**src/rtl/pixel_streamer.sv**
```systemverilog
// pixel_streamer: reads one IMG_HEIGHT x IMG_WIDTH frame from a sync-read buffer and streams it in raster order
// Ports: clk, rst_n (sync, active low); start/pause requests; busy/done status;
//        mem_rd_en/mem_addr/mem_rd_data frame-buffer read port (1-cycle latency);
//        frame_start/pixel_out/pixel_valid stream to the window stage.
// Optional ROW_GAP_EN macro: insert ROW_GAP idle cycles after every row but the last.
module pixel_streamer #(
   parameter int DATA_WIDTH = 8,
   parameter int IMG_WIDTH  = 5,
   parameter int IMG_HEIGHT = 5,
   parameter int ADDR_WIDTH = 5,
   parameter int ROW_GAP    = 2
) (
   input  logic                  clk,
   input  logic                  rst_n,
   input  logic                  start,
   input  logic                  pause,
   output logic                  busy,
   output logic                  done,
   output logic                  mem_rd_en,
   output logic [ADDR_WIDTH-1:0] mem_addr,
   input  logic [DATA_WIDTH-1:0] mem_rd_data,
   output logic                  frame_start,
   output logic [DATA_WIDTH-1:0] pixel_out,
   output logic                  pixel_valid
);
   localparam int CW = IMG_WIDTH > 1 ? $clog2(IMG_WIDTH) : 1;
   localparam int RW = IMG_HEIGHT > 1 ? $clog2(IMG_HEIGHT) : 1;
   localparam int GW = ROW_GAP > 0 ? $clog2(ROW_GAP + 1) : 1;
`ifdef ROW_GAP_EN
   localparam bit GAP_EN = 1'b1;
`else
   localparam bit GAP_EN = 1'b0;
`endif
   typedef enum logic [2:0] {IDLE, SOF, STREAM, GAP, DRAIN} state_t;
   state_t                  state_q, state_d;
   logic [ADDR_WIDTH-1:0]   addr_q, addr_d;
   logic [CW-1:0]           col_q, col_d;
   logic [RW-1:0]           row_q, row_d;
   logic [GW-1:0]           gap_q, gap_d;
   logic                    busy_q, busy_d;
   logic                    done_q, done_d;
   logic                    fs_q, fs_d;
   logic                    rd_d1_q, rd_d1_d;
   logic                    pv_q, pv_d;
   logic [DATA_WIDTH-1:0]   pix_q, pix_d;
   logic                    col_last, row_last;
   assign col_last    = col_q == CW'(IMG_WIDTH - 1);
   assign row_last    = row_q == RW'(IMG_HEIGHT - 1);
   assign mem_rd_en   = (state_q == STREAM) && !pause;
   assign mem_addr    = addr_q;
   assign busy        = busy_q;
   assign done        = done_q;
   assign frame_start = fs_q;
   assign pixel_out   = pix_q;
   assign pixel_valid = pv_q;
   always_comb begin
      state_d = state_q;
      addr_d  = addr_q;
      col_d   = col_q;
      row_d   = row_q;
      gap_d   = gap_q;
      busy_d  = busy_q;
      done_d  = 1'b0;
      fs_d    = 1'b0;
      rd_d1_d = mem_rd_en;
      pv_d    = rd_d1_q;
      pix_d   = rd_d1_q ? mem_rd_data : pix_q;
      case (state_q)
         IDLE: if (start) begin
            state_d = SOF;
            busy_d  = 1'b1;
            fs_d    = 1'b1;
         end
         SOF: state_d = STREAM;
         STREAM: if (!pause) begin
            addr_d = addr_q + 1'b1;
            col_d  = col_last ? '0 : col_q + 1'b1;
            row_d  = col_last ? row_q + 1'b1 : row_q;
            if (col_last && row_last) begin
               state_d = DRAIN;
               addr_d  = '0;
               row_d   = '0;
            end else if (GAP_EN && col_last) begin
               state_d = GAP;
               gap_d   = '0;
            end
         end
         GAP: begin
            gap_d   = gap_q + 1'b1;
            state_d = gap_q == GW'(ROW_GAP - 1) ? STREAM : GAP;
         end
         // the final read has left the pipeline once rd_d1 is clear and its beat is on the output
         DRAIN: if (!rd_d1_q && pv_q) begin
            state_d = IDLE;
            busy_d  = 1'b0;
            done_d  = 1'b1;
         end
         default: state_d = IDLE;
      endcase
   end
   always_ff @(posedge clk) begin
      if (!rst_n) begin
         state_q <= IDLE;
         addr_q  <= '0;
         col_q   <= '0;
         row_q   <= '0;
         gap_q   <= '0;
         busy_q  <= 1'b0;
         done_q  <= 1'b0;
         fs_q    <= 1'b0;
         rd_d1_q <= 1'b0;
         pv_q    <= 1'b0;
         pix_q   <= '0;
      end else begin
         state_q <= state_d;
         addr_q  <= addr_d;
         col_q   <= col_d;
         row_q   <= row_d;
         gap_q   <= gap_d;
         busy_q  <= busy_d;
         done_q  <= done_d;
         fs_q    <= fs_d;
         rd_d1_q <= rd_d1_d;
         pv_q    <= pv_d;
         pix_q   <= pix_d;
      end
   end
endmodule

```
**config.mk**
```make
export PLATFORM = ihp-sg13g2
export DESIGN_NAME = pixel_streamer
export DESIGN_NICKNAME = d
export VERILOG_FILES = /design/src/rtl/pixel_streamer.sv
export SDC_FILE = /design/constraint.sdc
export NUM_CORES = 1
export LEC_CHECK = 0
export BUFFER_PORTS_ARGS = -buffer_cell sg13g2_buf_2
export CORE_MARGIN = 24
export CORE_UTILIZATION = 50
export DETAILED_ROUTE_END_ITERATION = 10
export GPL_TIMING_DRIVEN = 0
export PLACE_DENSITY = 0.77
export SYNTH_ARGS = -nofsm -noshare
export SYNTH_HDL_FRONTEND = slang
export SYNTH_SLANG_ARGS = --single-unit
```
**constraint.sdc**
```tcl
create_clock -name clk -period 1.48 [get_ports clk]
set_clock_uncertainty 0.05 [all_clocks]
set_input_delay 0.296 -clock clk [delete_from_list [all_inputs] [get_ports clk]]
set_output_delay 0.296 -clock clk [all_outputs]
set_load 0.005 [all_outputs]
```
==> flow_summary_export.csv, run 1 <==
group,metric,value,unit
synth,ys_seq_area_share,56.5,%
synth,synth_seq_cells,29,
detailed_routing,wl_metal2,2730,um
layout,fin_util,65.8,%
outcome,outcome,"finished, final reports clean",
floorplan,floorplan.core_area,4800,um^2
synth,avg_inst_size_synth,17.1,um^2
worst_hold_path,timing.hold.worst.class,"primary input to register",
layout,number_of_diodes_added_for_antenna_fixing,0,
clock_network,cts_buffers,9,
setup_path,end_kind,"primary output",
setup_path,worstSetupStartpointType,"register",
setup_path,worst-path-max-fanout,8,
sta,tns,0,ns
detailed_routing,avgRoutedWirePerCell,20.8,um
place,placement.setup.worst_slack,0.0416,ns
power_and_ir_drop,power.density_cell_area,506,nW/um^2
layout,num-nets-final,231,
setup_path,worstSetupPathType,"register to primary output",
sta,hold_violation_count_in_the_final_report,0,
setup_path,worstPathArrival,0.99,ns
floorplan,pin_count,30,
layout,multi_input_comb_area,1000,um^2
global_route,antenna_found_initial,0,
synth,number_of_standard_cells_after_synthesis,147,
clock_network,cts_root_buffer,"sg13g2_buf_4",
layout,nFillCells,234,
clock_network,worst_skew_pair.late_latency,0.21,ns
place,finalWeightedCongestion,0.500,
floorplan,taps,0,
clock_network,number_of_buffers_on_the_longest_clock_path,2,
sta,slew_at_the_pin_closest_to_its_max_slew_limit,0.259,ns
floorplan,full_die_area,14100,um^2
synth,synth_comb_area_leader,"simple AND/OR/NAND/NOR gates",
power_and_ir_drop,peak_supply_drop,0.00542,V
clock_network,h-tree-depth,3,
clock_network,clock_tree_from_tritoncts,"built",
detailed_routing,metal4_length,101,um
global_route,global_route_wire_length_before_repair,7440,um
floorplan,fp.dieW,119,um
floorplan,initial_utilization,52.4,%
sta,setup_slack,0.142,ns
layout,drive_above_1_share,20.9,%
floorplan,row_count,18,
sta,rsz0062_at_grt,"no",
power_and_ir_drop,totalPowerFinal,1.60,mW
synth,synthDistinctLibCells,26,
setup_path,critical_path_required,1.13,ns
synth,synth_mux_area_share,2.16,%
global_route,first_global_vias,1197,
sta,worst_hold_slack,0.206,ns
sta,fanout_violations,0,
job,drv.max_cap_violation_count,0,
synth,yosys.area_share.xor_xnor,2.88,%
sta,finalCritPeriodShare,90.4,%
detailed_routing,via_per_inst,5.17,
sta,final-max-slew-violation-count,0,
clock_network,cts.hold.buffers_added,0,
detailed_routing,num_vias,1138,
synth,post_synth_instance_area,2520,um^2
detailed_routing,drtIter0Drc,52,
place,dpl.hpwl,3620,um
place,numPortBuffers,28,
detailed_routing,drt-pass1-iter-count,4,
floorplan,die-height,119,um
detailed_routing,drtAntennaViolNets,0,
layout,synthToLayoutAreaGrowth,25.5,%
synth,ys.warnings.count,1,
clock_network,post_cts_resized,0,
synth,synth_compound_gate_area_share,8.58,%
sta,slew_headroom,89.7,%
detailed_routing,drcViolationCount,0,
layout,layout.area.seq,1420,um^2
sta,maxClockFrequency,0.747,GHz
synth,synthSimpleGateAreaFrac,26.2,%
clock_network,clock_pin_slew_on_the_worst_setup_and_hold_paths,0.04,ns
detailed_routing,finalWirelength,4590,um
detailed_routing,routed.top_layer,"Metal4",
global_route,overflow,0,
clock_network,postCtsSetupRepairBufs,0,
clock_network,cts.sinks,29,
global_route,groute.usage.overall,4.85,%
global_route,largest_net_degree_at_the_start_of_global_routing,9,
sta,finalSetupViolations,0,
power_and_ir_drop,power_leakage,119,nW
sta,fin_crit,1.34,ns
detailed_routing,route.metal3.wl,1750,um
==> layer usage <==
layer   vias up  track usage [%]
Metal1      631                -
Metal2      490             13.2
Metal3       17             6.99
Metal4        0                0
Metal5        -                0
==> cells by family (layout without fill, tap and decap cells) <==
kind of cell    after synthesis  in the layout
simple gates                 73             73
flops                        29             29
compound gates               23             23
buf+inv                      13             58
xor+xnor                      5              5
mux                           3              3
other cells                   1             29
==> per-stage QoR <==
step / cells / instance area, um^2
after global placement: 203 / 2970
final: 220 / 3160
after floorplan: 175 / 2720
after detailed placement: 208 / 3010
after CTS: 220 / 3160
after global routing: 220 / 3160
==> cell usage in the layout (no fill, tap or decap) <==
cell,instances
sg13g2_a21oi_1,15
sg13g2_a21oi_2,1
sg13g2_a22oi_1,1
sg13g2_and2_1,3
sg13g2_buf_1,9
sg13g2_buf_2,28
sg13g2_buf_4,10
sg13g2_dfrbpq_1,29
sg13g2_inv_1,11
sg13g2_mux2_1,3
sg13g2_nand2_1,12
sg13g2_nand2_2,2
sg13g2_nand2b_1,12
sg13g2_nand2b_2,1
sg13g2_nand3_1,10
sg13g2_nand4_1,4
sg13g2_nor2_1,15
sg13g2_nor2b_1,1
sg13g2_nor2b_2,3
sg13g2_nor3_1,3
sg13g2_nor4_1,3
sg13g2_nor4_2,1
sg13g2_o21ai_1,6
sg13g2_or2_1,3
sg13g2_tiehi,29
sg13g2_xnor2_1,2
sg13g2_xor2_1,3
==> cells in the mapped netlist <==
cell	n	area (um^2)
sg13g2_nand2_2	2	21.8
sg13g2_and2_1	3	27.2
sg13g2_a21oi_1	15	136
sg13g2_tiehi	1	7.26
sg13g2_o21ai_1	6	54.4
sg13g2_nor2b_2	3	38.1
sg13g2_nand4_1	4	43.5
sg13g2_xor2_1	3	43.5
sg13g2_a21oi_2	1	14.5
sg13g2_nor3_1	3	27.2
sg13g2_inv_1	8	43.5
sg13g2_nand3_1	10	90.7
sg13g2_nand2_1	12	87.1
sg13g2_nor4_1	3	32.7
sg13g2_a22oi_1	1	10.8
sg13g2_nor2_1	15	109
sg13g2_nor2b_1	1	9.07
sg13g2_or2_1	3	27.2
sg13g2_buf_4	1	14.5
sg13g2_mux2_1	3	54.4
sg13g2_xnor2_1	2	29.0
sg13g2_nand2b_2	1	14.5
sg13g2_dfrbpq_1	29	1420
sg13g2_nand2b_1	12	109
sg13g2_buf_1	4	29.0
sg13g2_nor4_2	1	21.8
==> path summary, 6_finish.rpt <==
kind	startpoint	to	cells past startpoint	slack, ns
min reg2reg	pixel_out[0]	pixel_out[0]	2	0.26
max	state_q[1]	mem_rd_en	4	0.14
max reg2reg	state_q[0]	row_q[2]	5	0.32
min	mem_rd_data[0]	pixel_out[0]	3	0.21
==> critical path, cell delays in order (launching register included) <==
cell and delay (ns):
sg13g2_dfrbpq_1 0.22, sg13g2_nor2b_2 0.17, sg13g2_nand2_2 0.15, sg13g2_inv_1 0.12
sg13g2_buf_2 0.11
==> report_power, final <==
group / switching (mW) / internal (mW) / total, mW
Clock: 0.193 / 0.228 / 0.421
Sequential: 0.0114 / 1.08 / 1.09
Combinational: 0.0485 / 0.0329 / 0.0814
Total: 0.253 / 1.34 / 1.60
==> registers in the layout, summed over array words and instances (netlist names) <==
signal and count:
pv_d 1, done 1, gap_q 2, pixel_valid 1, state_q 3, frame_start 1
busy 1, row_q 3, pixel_out 8, mem_addr 5, col_q 3
==> final cells by class <==
cell class | count | area share (%)
Inverter | 8 | 1.38
Clock inverter | 3 | 0.517
Clock buffer | 9 | 4.14
Sequential cell | 29 | 45.0
Tie cell | 29 | 6.67
Buffer | 5 | 1.38
Timing Repair Buffer | 33 | 9.20
Multi-Input combinational cell | 104 | 31.7
No activity file was read; power rests on OpenSTA's default activity.
==> run 2, diff against run 1 <==
Clock period 1.48 ns to 1.4 ns, I/O delays scaled along.
==> flow_summary_export.csv, run 2 (same netlist as run 1, synthesis figures left out) <==
group,metric,value,unit
outcome,outcome,"finished, final reports clean",
global_route,first_global_vias,1197,
detailed_routing,avgRoutedWirePerCell,20.6,um
floorplan,full_die_area,14100,um^2
setup_path,rr_startpoint,"state_q[0]",
setup_path,worstSetupStartpointType,"register",
power_and_ir_drop,peak_supply_drop,0.00573,V
global_route,antenna_found_initial,0,
place,finalWeightedCongestion,0.500,
worst_hold_path,number_of_stages_on_the_worst_hold_path,3,
detailed_routing,via_per_inst,5.15,
place,dpl.hpwl,3620,um
place,numPortBuffers,28,
detailed_routing,drtAntennaViolNets,0,
clock_network,worst_skew_pair.late_latency,0.21,ns
floorplan,fp.dieW,119,um
setup_path,worst-path-max-fanout,5,
layout,layout.area.seq,1420,um^2
sta,fin_crit,1.22,ns
sta,fanout_violations,0,
sta,finalSetupViolations,0,
setup_path,worstRegToRegCells,5,
sta,hold_violation_count_in_the_final_report,0,
power_and_ir_drop,power_leakage,118,nW
power_and_ir_drop,totalPowerFinal,1.69,mW
floorplan,floorplan.core_area,4800,um^2
floorplan,row_count,18,
detailed_routing,wl_metal2,2740,um
clock_network,clock_pin_slew_on_the_worst_setup_and_hold_paths,0.04,ns
power_and_ir_drop,power.density_cell_area,531,nW/um^2
layout,synthToLayoutAreaGrowth,26.3,%
floorplan,taps,0,
clock_network,postCtsSetupRepairBufs,0,
setup_path,critical_path.top_delay_family,"simple AND/OR/NAND/NOR gates",
place,placement.setup.worst_slack,-0.0224,ns
sta,maxClockFrequency,0.819,GHz
setup_path,worstPathArrival,0.89,ns
clock_network,number_of_buffers_on_the_longest_clock_path,2,
clock_network,cts.hold.buffers_added,0,
layout,nFillCells,231,
setup_path,critical_path_required,1.07,ns
layout,postLayoutCellArea,3180,um^2
sta,tns,0,ns
sta,setup_slack,0.179,ns
worst_hold_path,timing.hold.worst.class,"primary input to register",
detailed_routing,num_vias,1149,
floorplan,die-height,119,um
sta,final-max-slew-violation-count,0,
detailed_routing,metal4_length,126,um
setup_path,worst_path_largest_cell_delay,0.22,ns
setup_path,worst_r2r_endpoint,"row_q[2]",
setup_path,ff2ff_setup_slack,0.23,ns
detailed_routing,drcViolationCount,0,
worst_hold_path,timing.hold.worst.start,"mem_rd_data[0]",
global_route,global_route_wire_length_before_repair,7440,um
sta,finalCritPeriodShare,87.2,%
floorplan,pin_count,30,
setup_path,timing.critical_path.from,"state_q[1]",
detailed_routing,drt-pass1-iter-count,4,
global_route,largest_net_degree_at_the_start_of_global_routing,9,
global_route,overflow,0,
setup_path,cp_slowest_cell,"sg13g2_dfrbpq_1",
layout,num-nets-final,234,
layout,largest_register_ffs,8,
job,drv.max_cap_violation_count,0,
detailed_routing,drtIter0Drc,64,
clock_network,post_cts_resized,0,
layout,drive_above_1_share,20.6,%
clock_network,cts_buffers,9,
setup_path,critical_path.n_buffers_inverters,2,
detailed_routing,finalWirelength,4600,um
place,dpl_cell_area,3010,um^2
layout,layout.cells.most_common_list,"29 x sg13g2_dfrbpq_1, 29 x sg13g2_tiehi, 28 x sg13g2_buf_2, 15 x sg13g2_nor2_1, 15 x sg13g2_a21oi_1",
clock_network,clock_tree_from_tritoncts,"built",
layout,multi_input_comb_area,1000,um^2
clock_network,cts_root_buffer,"sg13g2_buf_4",
sta,rsz0062_at_grt,"no",
clock_network,h-tree-depth,3,
sta,worst_hold_slack,0.191,ns
layout,number_of_diodes_added_for_antenna_fixing,0,
worst_hold_path,timing.hold.worst_endpoint,"pixel_out[0]",
sta,slew_at_the_pin_closest_to_its_max_slew_limit,0.263,ns
global_route,groute.usage.overall,4.85,%
setup_path,end_kind,"primary output",
detailed_routing,route.metal3.wl,1730,um
sta,slew_headroom,89.5,%
clock_network,cts.sinks,29,
setup_path,path_cells,"nor2b_2 > nand2_2 > inv_1 > buf_2",
setup_path,worstSetupPathType,"register to primary output",
floorplan,initial_utilization,52.4,%
[run 2: cell count changes in the layout (fill, tap and decap cells not counted)]
cell | before | now
sg13g2_buf_1 | 9 | 12
[run 2: how the worst max path moves through the flow]
stage | to | slack (ns) | cells past startpoint
6_report | mem_rd_en | 0.18 | 4
5_1_grt | mem_rd_en | 0.08 | 4
4_1_cts | mem_rd_en | 0.06 | 4
3_5_place_dp | pixel_out[4] | -0.02 | 7
2_1_floorplan | row_q[2] | 0.29 | 5
3_3_place_gp | row_q[2] | 0.17 | 6
[run 2: final cells by class]
cell class              count  share of cell area, %
tie cells                  29                   6.62
multi-input cells         104                   31.5
clock buffers               9                   4.11
inverters                   8                   1.37
flip-flops and latches     29                   44.7
clock inverters             3                  0.514
plain buffers               5                   1.37
repair buffers             36                   9.82
[run 2: power by group]
| part | switching, mW | internal, mW |
|---|---|---|
| registers | 0.0120 | 1.14 |
| clock network | 0.202 | 0.241 |
| logic | 0.0517 | 0.0359 |
| total | 0.266 | 1.42 |
[run 2: per-stage QoR]
step	std cells	util, %
after floorplan	175	-
after global placement	203	61.9
after detailed placement	208	62.7
after CTS	220	65.8
after global routing	223	66.2
final	223	66.2
[run 2: metal layers]
layer   vias to the layer above  global-route usage (%)  part of all wire, %
Metal1                      640                       -                    -
Metal2                      483                    13.2                   60
Metal3                       26                    6.99                   38
Metal4                        0                       0                  2.7
Metal5                        -                       0                    0
[run 2: worst min-delay path: stages]
cell	delay, ns
sg13g2_buf_2	0.06
sg13g2_nand2_1	0.03
sg13g2_a21oi_1	0.05
==> run 3, diff against run 2 <==
Settings changed: MAX_ROUTING_LAYER from default to Metal4, RECOVER_POWER from default to 100.
==> flow_summary_export.csv, run 3 (same netlist as run 1, synthesis figures left out) <==
group,metric,value,unit
outcome,outcome,"finished, final reports clean",
floorplan,full_die_area,14100,um^2
sta,finalCritPeriodShare,88.5,%
global_route,largest_net_degree_at_the_start_of_global_routing,9,
detailed_routing,drt-pass1-iter-count,4,
floorplan,fp.dieW,119,um
sta,final-max-slew-violation-count,0,
global_route,overflow,0,
sta,hold_violation_count_in_the_final_report,0,
sta,setup_slack,0.162,ns
power_and_ir_drop,power_leakage,117,nW
detailed_routing,num_vias,1165,
sta,fin_crit,1.24,ns
sta,slew_at_the_pin_closest_to_its_max_slew_limit,0.261,ns
clock_network,number_of_buffers_on_the_longest_clock_path,2,
clock_network,postCtsSetupRepairBufs,0,
place,numPortBuffers,28,
worst_hold_path,number_of_stages_on_the_worst_hold_path,3,
setup_path,worstRegToRegCells,5,
setup_path,path_cells,"nor2b_2 > nand2_2 > inv_1 > buf_1",
floorplan,taps,0,
setup_path,critical_path_required,1.07,ns
layout,largest_register_ffs,8,
detailed_routing,finalWirelength,4600,um
sta,finalSetupViolations,0,
setup_path,worst_path_largest_cell_delay,0.22,ns
clock_network,cts.sinks,29,
global_route,global_route_wire_length_before_repair,7440,um
floorplan,pin_count,30,
clock_network,post_cts_resized,0,
setup_path,critical_path.n_buffers_inverters,2,
detailed_routing,drtAntennaViolNets,0,
clock_network,clock_tree_from_tritoncts,"built",
floorplan,initial_utilization,52.4,%
clock_network,cts.hold.buffers_added,0,
setup_path,worst-path-max-fanout,5,
global_route,first_global_vias,1203,
setup_path,rr_startpoint,"state_q[0]",
layout,drive_above_1_share,11.2,%
layout,final_common_cell,"sg13g2_buf_1",
clock_network,h-tree-depth,3,
detailed_routing,avgRoutedWirePerCell,20.6,um
worst_hold_path,timing.hold.worst.start,"mem_rd_data[0]",
place,place.detailed.instances,208,
setup_path,cp_slowest_cell,"sg13g2_dfrbpq_1",
sta,fanout_violations,0,
setup_path,critical_path.top_delay_family,"simple AND/OR/NAND/NOR gates",
power_and_ir_drop,peak_supply_drop,0.00573,V
detailed_routing,via_per_inst,5.22,
place,placement.setup.worst_slack,-0.0224,ns
layout,number_of_diodes_added_for_antenna_fixing,0,
power_and_ir_drop,power.density_cell_area,538,nW/um^2
power_and_ir_drop,totalPowerFinal,1.69,mW
layout,fin_util,65.2,%
setup_path,worst_r2r_endpoint,"row_q[2]",
floorplan,die-height,119,um
sta,rsz0062_at_grt,"no",
floorplan,floorplan.core_area,4800,um^2
setup_path,ff2ff_setup_slack,0.19,ns
layout,final-instance-count-excl-fill,223,
place,dpl.hpwl,3620,um
worst_hold_path,timing.hold.worst.class,"primary input to register",
setup_path,worstSetupPathType,"register to primary output",
layout,synthToLayoutAreaGrowth,24.4,%
job,drv.max_cap_violation_count,0,
sta,maxClockFrequency,0.807,GHz
clock_network,worst_skew_pair.late_latency,0.22,ns
setup_path,worstPathArrival,0.91,ns
clock_network,clock_pin_slew_on_the_worst_setup_and_hold_paths,0.04,ns
layout,layout.cells.most_common_list,"31 x sg13g2_buf_1, 29 x sg13g2_dfrbpq_1, 29 x sg13g2_tiehi, 16 x sg13g2_a21oi_1, 15 x sg13g2_nor2_1",
global_route,groute.usage.overall,6.76,%
setup_path,worstSetupStartpointType,"register",
layout,nFillCells,243,
place,finalWeightedCongestion,0.617,
floorplan,row_count,18,
global_route,antenna_found_initial,0,
sta,slew_headroom,89.6,%
clock_network,cts_root_buffer,"sg13g2_buf_4",
detailed_routing,drtIter0Drc,56,
detailed_routing,drcViolationCount,0,
sta,worst_hold_slack,0.186,ns
layout,num-nets-final,234,
worst_hold_path,timing.hold.worst_endpoint,"pixel_out[0]",
setup_path,end_kind,"primary output",
clock_network,cts_buffers,9,
==> run 3: cell types whose count changed in the layout (fill, tap and decap cells not counted) <==
cell	change
sg13g2_buf_1	+19
sg13g2_a21oi_2	-1
sg13g2_buf_2	-18
sg13g2_buf_4	-1
sg13g2_a21oi_1	+1
sg13g2_nor2b_1	+1
sg13g2_nor2b_2	-1
==> run 3: final cells by class <==
cell class | instances | area, um^2 | area share (%)
clock inverter | 3 | 16.3 | 0.522
inverter | 8 | 43.5 | 1.39
sequential | 29 | 1420 | 45.4
multi-input combinational | 104 | 992 | 31.7
timing repair buffer | 36 | 279 | 8.93
clock buffer | 9 | 131 | 4.17
tie | 29 | 210 | 6.72
buffer | 5 | 36.3 | 1.16
==> run 3: metal layers <==
layer / global-route usage, % / wire (um) / vias up / part of all wire, %
Metal5: - / 0 / - / 0
Metal4: 0 / 114 / 0 / 2.5
Metal3: 6.79 / 1760 / 32 / 38
Metal2: 13.5 / 2720 / 490 / 59
Metal1: - / - / 643 / -
==> run 3: metrics by stage <==
stage          cell area, um^2  TNS [ns]
2_1_floorplan             2720         0
3_3_place_gp              2970         0
3_5_place_dp              3010   -0.0941
4_1_cts                   3160         0
5_1_grt                   3130         0
6_report                  3130         0
==> run 3: worst max path at each step <==
| stage | slack, ns | depth (start not counted) | startpoint | end |
|---|---|---|---|---|
| after floorplan | 0.29 | 5 | pause | row_q[2] |
| after global placement | 0.17 | 6 | pause | row_q[2] |
| after detailed placement | -0.02 | 7 | rst_n | pixel_out[4] |
| after CTS | 0.06 | 4 | state_q[1] | mem_rd_en |
| after global routing | 0.07 | 4 | state_q[1] | mem_rd_en |
| final | 0.16 | 4 | state_q[1] | mem_rd_en |
==> run 3: worst reg2reg max path, delay by kind of cell (launching register included) <==
family	cells	stage delay [ns]
AND/OR/NAND/NOR	2	0.39
flip-flops	1	0.23
multiplexers	1	0.22
buffers and inverters	1	0.13
AO/OA/AOI/OAI	1	0.07
==> run 3: power by group <==
group | switching (mW) | internal [mW]
clock | 0.204 | 0.241
sequential | 0.0119 | 1.14
combinational | 0.0514 | 0.0319
total | 0.267 | 1.42
